===== src/rtl/sprite_pkg.sv =====
// Shared constants for the sprite pipeline: VGA frame geometry,
// sprite-memory widths, layer indices and a small overlap helper.
package sprite_pkg;

    localparam int FRAME_X_LAST = 1055;
    localparam int FRAME_Y_LAST = 627;
    localparam int PIXEL_X_W    = 11;
    localparam int PIXEL_Y_W    = 10;

    localparam int ELEMENT_W    = 5;
    localparam int ADDR_W       = 10;

    // Layer 0 has the highest priority.
    typedef enum logic [1:0] {
        BARRIER = 2'd0,
        FRUIT   = 2'd1,
        HEART   = 2'd2,
        PLAYER  = 2'd3
    } layer_id_e;

    // True when two or more bits of v are set (clearing the lowest set
    // bit leaves something behind).
    function automatic logic is_multi(input logic [31:0] v);
        return (v & (v - 32'd1)) != 32'd0;
    endfunction

endpackage


===== src/rtl/sprite_layer_mux_if.sv =====
// Pixel-side bus of the sprite layer multiplexer: per-layer requests and
// mask configuration in, selected sprite and collision summary out.
interface sprite_layer_mux_if #(
    parameter int LAYERS  = 4,
    parameter int ELEMENT = 5,
    parameter int ADDR_W  = 10,
    parameter int CNT_W   = 16
);
    logic                        active;
    logic [sprite_pkg::PIXEL_X_W-1:0] pixel_x;
    logic [sprite_pkg::PIXEL_Y_W-1:0] pixel_y;
    logic [LAYERS-1:0]           layer_enable;
    logic [LAYERS*ELEMENT-1:0]   layer_element;
    logic [LAYERS*ADDR_W-1:0]    layer_address;
    logic                        cfg_we;
    logic [LAYERS-1:0]           cfg_mask;

    logic                        ready;
    logic [ELEMENT-1:0]          element;
    logic [ADDR_W-1:0]           address;
    logic [LAYERS-1:0]           winner;
    logic [LAYERS-1:0]           collision_flags;
    logic [CNT_W-1:0]            collision_count;
    logic                        frame_done;

    modport master (
        output active, pixel_x, pixel_y, layer_enable, layer_element,
               layer_address, cfg_we, cfg_mask,
        input  ready, element, address, winner, collision_flags,
               collision_count, frame_done
    );

    modport slave (
        input  active, pixel_x, pixel_y, layer_enable, layer_element,
               layer_address, cfg_we, cfg_mask,
        output ready, element, address, winner, collision_flags,
               collision_count, frame_done
    );
endinterface


===== src/rtl/layer_priority_enc.sv =====
// Combinational lowest-index-wins one-hot encoder.
module layer_priority_enc #(
    parameter int LAYERS = 4
) (
    input  logic [LAYERS-1:0] req_i,
    output logic [LAYERS-1:0] grant_o,
    output logic              valid_o
);
    // Isolate the lowest set bit: req & -req.
    assign grant_o = req_i & (~req_i + LAYERS'(1));
    assign valid_o = |req_i;
endmodule


===== src/rtl/sprite_layer_mux.sv =====
// Per-pixel sprite layer priority mux with runtime layer mask and
// per-frame collision (overlap) detection.
module sprite_layer_mux #(
    parameter int LAYERS       = 4,
    parameter int ELEMENT      = sprite_pkg::ELEMENT_W,
    parameter int ADDR_W       = sprite_pkg::ADDR_W,
    parameter int FRAME_X_LAST = sprite_pkg::FRAME_X_LAST,
    parameter int FRAME_Y_LAST = sprite_pkg::FRAME_Y_LAST,
    parameter int CNT_W        = 16
) (
    input  logic clk,
    input  logic reset,
    sprite_layer_mux_if.slave bus
);
    import sprite_pkg::is_multi;
    import sprite_pkg::PIXEL_X_W;
    import sprite_pkg::PIXEL_Y_W;

    logic [LAYERS-1:0]  mask_q;
    logic               ready_q;
    logic [LAYERS-1:0]  winner_q;
    logic [ELEMENT-1:0] element_q, element_d;
    logic [ADDR_W-1:0]  address_q, address_d;
    logic [LAYERS-1:0]  acc_flags_q, acc_flags_d;
    logic [CNT_W-1:0]   acc_count_q, acc_count_d;
    logic [LAYERS-1:0]  coll_flags_q;
    logic [CNT_W-1:0]   coll_count_q;
    logic               frame_done_q;

    logic [LAYERS-1:0]  eff;
    logic [LAYERS-1:0]  grant;
    logic               grant_valid;
    logic               overlap;
    logic               frame_end;

    assign eff = bus.layer_enable & mask_q & {LAYERS{bus.active}};

    layer_priority_enc #(.LAYERS(LAYERS)) u_enc (
        .req_i   (eff),
        .grant_o (grant),
        .valid_o (grant_valid)
    );

    assign overlap   = is_multi(32'(eff));
    assign frame_end = (bus.pixel_x == PIXEL_X_W'(FRAME_X_LAST)) &&
                       (bus.pixel_y == PIXEL_Y_W'(FRAME_Y_LAST));

    // Pick the winning layer's element/address; hold when nobody wins.
    always_comb begin
        element_d = element_q;
        address_d = address_q;
        for (int i = 0; i < LAYERS; i++) begin
            if (grant[i]) begin
                element_d = bus.layer_element[i*ELEMENT +: ELEMENT];
                address_d = bus.layer_address[i*ADDR_W +: ADDR_W];
            end
        end
    end

    // Accumulated overlap for the frame including the current pixel;
    // the count saturates instead of wrapping.
    always_comb begin
        acc_flags_d = acc_flags_q | (overlap ? eff : '0);
        acc_count_d = acc_count_q;
        if (overlap && (acc_count_q != {CNT_W{1'b1}}))
            acc_count_d = acc_count_q + CNT_W'(1);
    end

    // Mask register and registered selection outputs.
    always_ff @(posedge clk or posedge reset) begin
        if (reset) begin
            mask_q    <= '1;
            ready_q   <= 1'b0;
            winner_q  <= '0;
            element_q <= '0;
            address_q <= '0;
        end else begin
            if (bus.cfg_we)
                mask_q <= bus.cfg_mask;
            ready_q   <= grant_valid;
            winner_q  <= grant;
            element_q <= element_d;
            address_q <= address_d;
        end
    end

    // Collision accumulation and frame-end snapshot.
    always_ff @(posedge clk or posedge reset) begin
        if (reset) begin
            acc_flags_q  <= '0;
            acc_count_q  <= '0;
            coll_flags_q <= '0;
            coll_count_q <= '0;
            frame_done_q <= 1'b0;
        end else if (frame_end) begin
            coll_flags_q <= acc_flags_d;
            coll_count_q <= acc_count_d;
            acc_flags_q  <= '0;
            acc_count_q  <= '0;
            frame_done_q <= 1'b1;
        end else begin
            acc_flags_q  <= acc_flags_d;
            acc_count_q  <= acc_count_d;
            frame_done_q <= 1'b0;
        end
    end

    assign bus.ready           = ready_q;
    assign bus.winner          = winner_q;
    assign bus.element         = element_q;
    assign bus.address         = address_q;
    assign bus.collision_flags = coll_flags_q;
    assign bus.collision_count = coll_count_q;
    assign bus.frame_done      = frame_done_q;
endmodule


===== src/flat_wrapper.sv =====
// flat-port wrapper written by rule: the top's interface ports become plain ports
module sprite_layer_mux_flat import sprite_pkg::is_multi; import sprite_pkg::PIXEL_X_W; import sprite_pkg::PIXEL_Y_W;
#(
    parameter int LAYERS       = 4,
    parameter int ELEMENT      = sprite_pkg::ELEMENT_W,
    parameter int ADDR_W       = sprite_pkg::ADDR_W,
    parameter int FRAME_X_LAST = sprite_pkg::FRAME_X_LAST,
    parameter int FRAME_Y_LAST = sprite_pkg::FRAME_Y_LAST,
    parameter int CNT_W        = 16
)
  (clk, reset, bus_active, bus_pixel_x, bus_pixel_y, bus_layer_enable, bus_layer_element, bus_layer_address, bus_cfg_we, bus_cfg_mask, bus_ready, bus_element, bus_address, bus_winner, bus_collision_flags, bus_collision_count, bus_frame_done);
  sprite_layer_mux_if #(.LAYERS(LAYERS), .ELEMENT(ELEMENT), .ADDR_W(ADDR_W), .CNT_W(CNT_W)) bus_i ();
  input  logic clk;
  input  logic reset;
  input wire logic [$bits(bus_i.active)-1:0] bus_active;
  input wire logic [$bits(bus_i.pixel_x)-1:0] bus_pixel_x;
  input wire logic [$bits(bus_i.pixel_y)-1:0] bus_pixel_y;
  input wire logic [$bits(bus_i.layer_enable)-1:0] bus_layer_enable;
  input wire logic [$bits(bus_i.layer_element)-1:0] bus_layer_element;
  input wire logic [$bits(bus_i.layer_address)-1:0] bus_layer_address;
  input wire logic [$bits(bus_i.cfg_we)-1:0] bus_cfg_we;
  input wire logic [$bits(bus_i.cfg_mask)-1:0] bus_cfg_mask;
  output wire logic [$bits(bus_i.ready)-1:0] bus_ready;
  output wire logic [$bits(bus_i.element)-1:0] bus_element;
  output wire logic [$bits(bus_i.address)-1:0] bus_address;
  output wire logic [$bits(bus_i.winner)-1:0] bus_winner;
  output wire logic [$bits(bus_i.collision_flags)-1:0] bus_collision_flags;
  output wire logic [$bits(bus_i.collision_count)-1:0] bus_collision_count;
  output wire logic [$bits(bus_i.frame_done)-1:0] bus_frame_done;
  assign bus_i.active = bus_active;
  assign bus_i.pixel_x = bus_pixel_x;
  assign bus_i.pixel_y = bus_pixel_y;
  assign bus_i.layer_enable = bus_layer_enable;
  assign bus_i.layer_element = bus_layer_element;
  assign bus_i.layer_address = bus_layer_address;
  assign bus_i.cfg_we = bus_cfg_we;
  assign bus_i.cfg_mask = bus_cfg_mask;
  assign bus_ready = bus_i.ready;
  assign bus_element = bus_i.element;
  assign bus_address = bus_i.address;
  assign bus_winner = bus_i.winner;
  assign bus_collision_flags = bus_i.collision_flags;
  assign bus_collision_count = bus_i.collision_count;
  assign bus_frame_done = bus_i.frame_done;
  sprite_layer_mux #(.LAYERS(LAYERS), .ELEMENT(ELEMENT), .ADDR_W(ADDR_W), .FRAME_X_LAST(FRAME_X_LAST), .FRAME_Y_LAST(FRAME_Y_LAST), .CNT_W(CNT_W)) u_core (.clk(clk), .reset(reset), .bus(bus_i));
endmodule

===== config.mk =====
export PLATFORM = asap7
export DESIGN_NAME = sprite_layer_mux_flat
export DESIGN_NICKNAME = d
export VERILOG_FILES = /design/src/rtl/sprite_pkg.sv /design/src/rtl/sprite_layer_mux_if.sv /design/src/rtl/layer_priority_enc.sv /design/src/rtl/sprite_layer_mux.sv /design/src/flat_wrapper.sv
export SDC_FILE = /design/constraint.sdc
export NUM_CORES = 1
export LEC_CHECK = 0
export BUFFER_PORTS_ARGS = -buffer_cell BUFx2_ASAP7_75t_R
export CAP_MARGIN = 20
export CORE_MARGIN = 1.5
export CORE_UTILIZATION = 30
export CORNER = BC
export DETAILED_ROUTE_END_ITERATION = 10
export PLACE_DENSITY_LB_ADDON = 0.25
export SLEW_MARGIN = 20
export SYNTH_ARGS = -nofsm -noshare
export SYNTH_HDL_FRONTEND = slang
export SYNTH_HIERARCHICAL = 1
export SYNTH_MINIMUM_KEEP_SIZE = 0
export SYNTH_SLANG_ARGS = --single-unit

===== constraint.sdc =====
# times in ps, capacitances in fF
create_clock -name clk -period 250 [get_ports clk]
set_input_delay 25 -clock clk [delete_from_list [all_inputs] [get_ports clk]]
set_output_delay 25 -clock clk [all_outputs]
set_load 1 [all_outputs]

==> metrics.sh <==
STATUS='completed'
LAYOUT_WORST_PATH_CYCLE_SHARE_PCT=93.8
FILLERS=1002
MAX_CLOCK_FREQ_MHz=4260
DRCVIOLATIONCOUNT=0
WORST_PATH_DOMINANT_CELL_FAMILY='simple AND/OR/NAND/NOR gates'
PLACEMENT_ROWS=51
IO_BUFFER_COUNT=133
NUMCLOCKSINKS=65
ROUTED_WIRELENGTH_NORMALIZED_BY_INSTANCE_COUNT_UM=1.95
CLK_LATENCY_PS=46
PLACE_WS_PS=15.3
CRITICAL_PATH.N_BUFFERS_INVERTERS=1
SYNTH-SIMPLE-AREA-SHARE_PCT=18.3
CTS_RESIZED=0
CRITICAL_PATH.MAX_FANOUT=15
DIE_HEIGHT_UM=16.9
CPMAXSTAGEDELAYCELL='DFFASRHQNx1_ASAP7_75t_R'
MAIN_COMBINATIONAL_CELL_FAMILY_BY_AREA_AFTER_SYNTHESIS='compound AO/OA/AOI/OAI gates'
DRT_ANTENNA_NET_COUNT=0
YS_TYPES=36
CTS_HTREE_LEVELS=3
TIGHTEST_SLEW_PS=90.2
SEQPWRFRAC_PCT=36.7
TIMING_MAX_TRANSITION_VIOLATIONS_FINAL=0
WORST_SETUP_HOLD_PATH_CLK_SLEW_PS=16
FIRSTDRTPASSITERS=4
COMB_POWER_SHARE_PCT=30.4
ARRIVAL_PS=267
WORST_CLOCK_SKEW_PS=2.51
P_INT_uW=737
CTS-BUFFERS-INSERTED=9
FIRST_PASS_GRT_WIRE_LENGTH_UM=2220
CORE_REGION_AREA_SQ_UM=191
VIAS_PER_CELL=6.21
POWER-PER-CELL-AREA_nW_PER_UM2=13900
MOST_FREQUENT_CELL_ON_THE_CRITICAL_PATH='NOR2x1_ASAP7_75t_R'
HOLD_VIOLATIONS=0
AREA_OF_THE_MULTI_INPUT_GATES_SQ_UM=27.0
SETUP.WORST_PATH.START_CLASS='flop'
CTS.PATH.MAX_BUFFERS=2
POST-ROUTE-WORST-SETUP-SLACK_PS=15.5
START_UTIL_PCT=30.3
POWER_LEAKAGE_uW=0.0396
IR_DROP_V=0.00399
PWR-SHARE-CLK_PCT=32.8
SEQCELLAREA_SQ_UM=24.6
SETUP_TNS_PS=0
GP_CONGESTION=0.543
DRT_WL_TOTAL_UM=1440
SLEW_HEADROOM_PCT=71.8
LARGEST_NET_DEGREE_AT_THE_START_OF_GLOBAL_ROUTING=25
FINAL_NET_COUNT=723
FLOORPLAN_DIE_AREA_SQ_UM=286
MOSTFREQUENTLAYOUTCELL='BUFx2_ASAP7_75t_R'
CRITICAL_PATH.ENDPOINT_TYPE='flop'
CTS_TREE='built'
FLOW.AREA_GROWTH_FROM_SYNTHESIS_PCT=31.5
OVERFLOW=0
CRITICAL_PATH_CLASS='reg -> reg'
SWITCHING_SHARE_PCT=30.2
SYNTH-WARNING-COUNT=34
HOLD_PATH_CLASS='in -> reg'
IO-PIN-COUNT=134
SYNTH-SEQ-AREA-SHARE_PCT=42.5
SYNTH_COMPOUND_AREA_SHARE_PCT=28.1
YOSYS_REGISTER_BITS=65
LAYOUT_COMMON_CELLS='148 x BUFx2_ASAP7_75t_R, 97 x INVx1_ASAP7_75t_R, 65 x DFFASRHQNx1_ASAP7_75t_R, 65 x TIEHIx1_ASAP7_75t_R, 25 x NOR2x1_ASAP7_75t_R'
VIA_COUNT_OF_THE_FIRST_GLOBAL_ROUTING_PASS=4477
MAXCAPVIOLCOUNT=0
CTS_POST_SETUP_BUFFERS_INSERTED=0
UNREPAIRED_SETUP_ENDPOINTS_AFTER_GLOBAL_ROUTING='false'
FINALPOWER_uW=1060
CPPEAKSTAGEDELAY_PS=47
INITIAL_DETAILED_ROUTING_VIOLATION_COUNT=91
SYN_INST=414
DIE_W_UM=16.9
AVGSYNTHCELLAREA_SQ_UM=0.140
SYNTH_ADDER_AREA_SHARE_PCT=0
SETUP_VIOL=0
DRIVE_GT1_SHARE_PCT=43.0
CELL_CHOSEN_FOR_THE_CLOCK_ROOT='BUFx4_ASAP7_75t_R'
SYNTH_AREA_SQ_UM=57.9
POWER.NET_SWITCHING_uW=318
GROUTE.USAGE.OVERALL_PCT=6.16
PERIOD_NEEDED_PS=235
DIODE_INSERTION_COUNT_FOR_ANTENNA_REPAIR=0
TIMING.HOLD.WS_PS=4.22
CP_DATA_REQUIRED_TIME_PS=282
DP.FINAL_HPWL_UM=1150
ROUTED-VIA-COUNT=4578
SYNTH_XOR_AREA_SHARE_PCT=0.302
CP_CELL_SEQUENCE='OR3x1 > INVx1 > NOR2x1 > AND3x2 > NOR2x1 > AO222x2 > OA21x2'
## power groups by stage
stage	combinational, uW	sequential [uW]	clock, uW
6_report	321	388	347
3_5_place_dp	317	396	0
5_1_grt	337	389	363
2_1_floorplan	206	406	0
3_3_place_gp	315	396	0
4_1_cts	322	388	352
## flip-flops by register name, summed over array words and instances (netlist names)
| signal | count |
|---|---|
| u_core/bus.ready | 1 |
| u_core/acc_flags_q | 4 |
| u_core/bus.element | 5 |
| u_core/mask_q | 4 |
| u_core/bus.address | 10 |
| u_core/bus.frame_done | 1 |
| u_core/acc_count_q | 16 |
| u_core/bus.collision_count | 16 |
| u_core/bus.winner | 4 |
| u_core/bus.collision_flags | 4 |
## routing by layer
layer,GRT usage [%],part of all wire (%),wire [um]
M2,12.6,37,527
M3,11.9,46,667
M4,2.68,8.8,127
M5,3.12,8.1,116
M6,0,0,0
M7,0,0,0
## cells by family after synthesis
| kind of cell | after synthesis |
|---|---|
| flops | 65 |
| buf+inv | 121 |
| compound gates | 115 |
| xor+xnor | 1 |
| other cells | 1 |
| simple gates | 111 |
## worst paths after layout
path	slack, ps	endpoint	from	depth (start not counted)
worst min-delay path	4	u_core/bus.address[4]$_DFFE_PP0P_	bus_layer_address[24]	3
worst max register to register	15	u_core/bus.address[5]$_DFFE_PP0P_	u_core/mask_q[0]$_DFFE_PP1P_	7
worst max-delay path	15	u_core/bus.address[5]$_DFFE_PP0P_	u_core/mask_q[0]$_DFFE_PP1P_	7
min in group asynchronous	9	u_core/acc_count_q[2]$_DFF_PP0_	reset	3
worst min register to register	46	u_core/bus.collision_flags[1]$_DFFE_PP0P_	u_core/acc_flags_q[1]$_DFF_PP0_	2
max in group asynchronous	184	u_core/bus.element[2]$_DFFE_PP0P_	reset	4
## through the flow
stage	utilization, %	instances	area [sq um]
finish	39.9	737	76.2
global route	39.9	737	76.2
detailed placement	38.3	709	73.2
CTS	39.8	736	76.1
floorplan	-	478	60.7
global placement	38.3	709	73.2
## layout make-up
class / count / area share, %
clock buffers: 16 / 2.72
tie cells: 65 / 3.73
repair buffers: 164 / 16.1
well taps: 102 / 3.91
multi-input cells: 227 / 35.5
inverters: 98 / 5.65
flip-flops and latches: 65 / 32.4
## synth_stat cells (all sizes together)
cell	n	area, sq um
AO32	3	0.350
OA31	2	0.437
OAI21	1	0.117
TIEHI	1	0.0437
XNOR2	1	0.175
INV	98	4.29
DFFASRHQN	65	24.6
AO31	22	5.13
BUF	23	1.92
AND2	14	1.22
AO222	14	2.45
NOR3	2	0.321
NAND3	1	0.160
AO21	18	1.57
OR4	15	1.59
OR2	3	0.292
OR3	10	0.904
NOR2	25	2.19
AND5	1	0.117
OR5	6	0.700
NAND2	13	1.14
AO221	1	0.146
AND4	6	0.612
OA21	24	2.45
AND3	15	1.34
AOI21	20	2.33
AOI22	4	0.583
AO22	1	0.131
OA211	5	0.583
## worst reg2reg max path: cells and delay by family (launching register included)
kind / cells / stage delay, ps
AO/OA/AOI/OAI: 2 / 50
buffers and inverters: 1 / 19
flip-flops: 1 / 47
AND/OR/NAND/NOR: 4 / 106
## repair_timing
item,4_1_cts,5_1_grt
setup endpoints to repair,0,0
hold endpoints to repair,21,2
hold buffers,11,1
(Power assumes the default switching activity.)
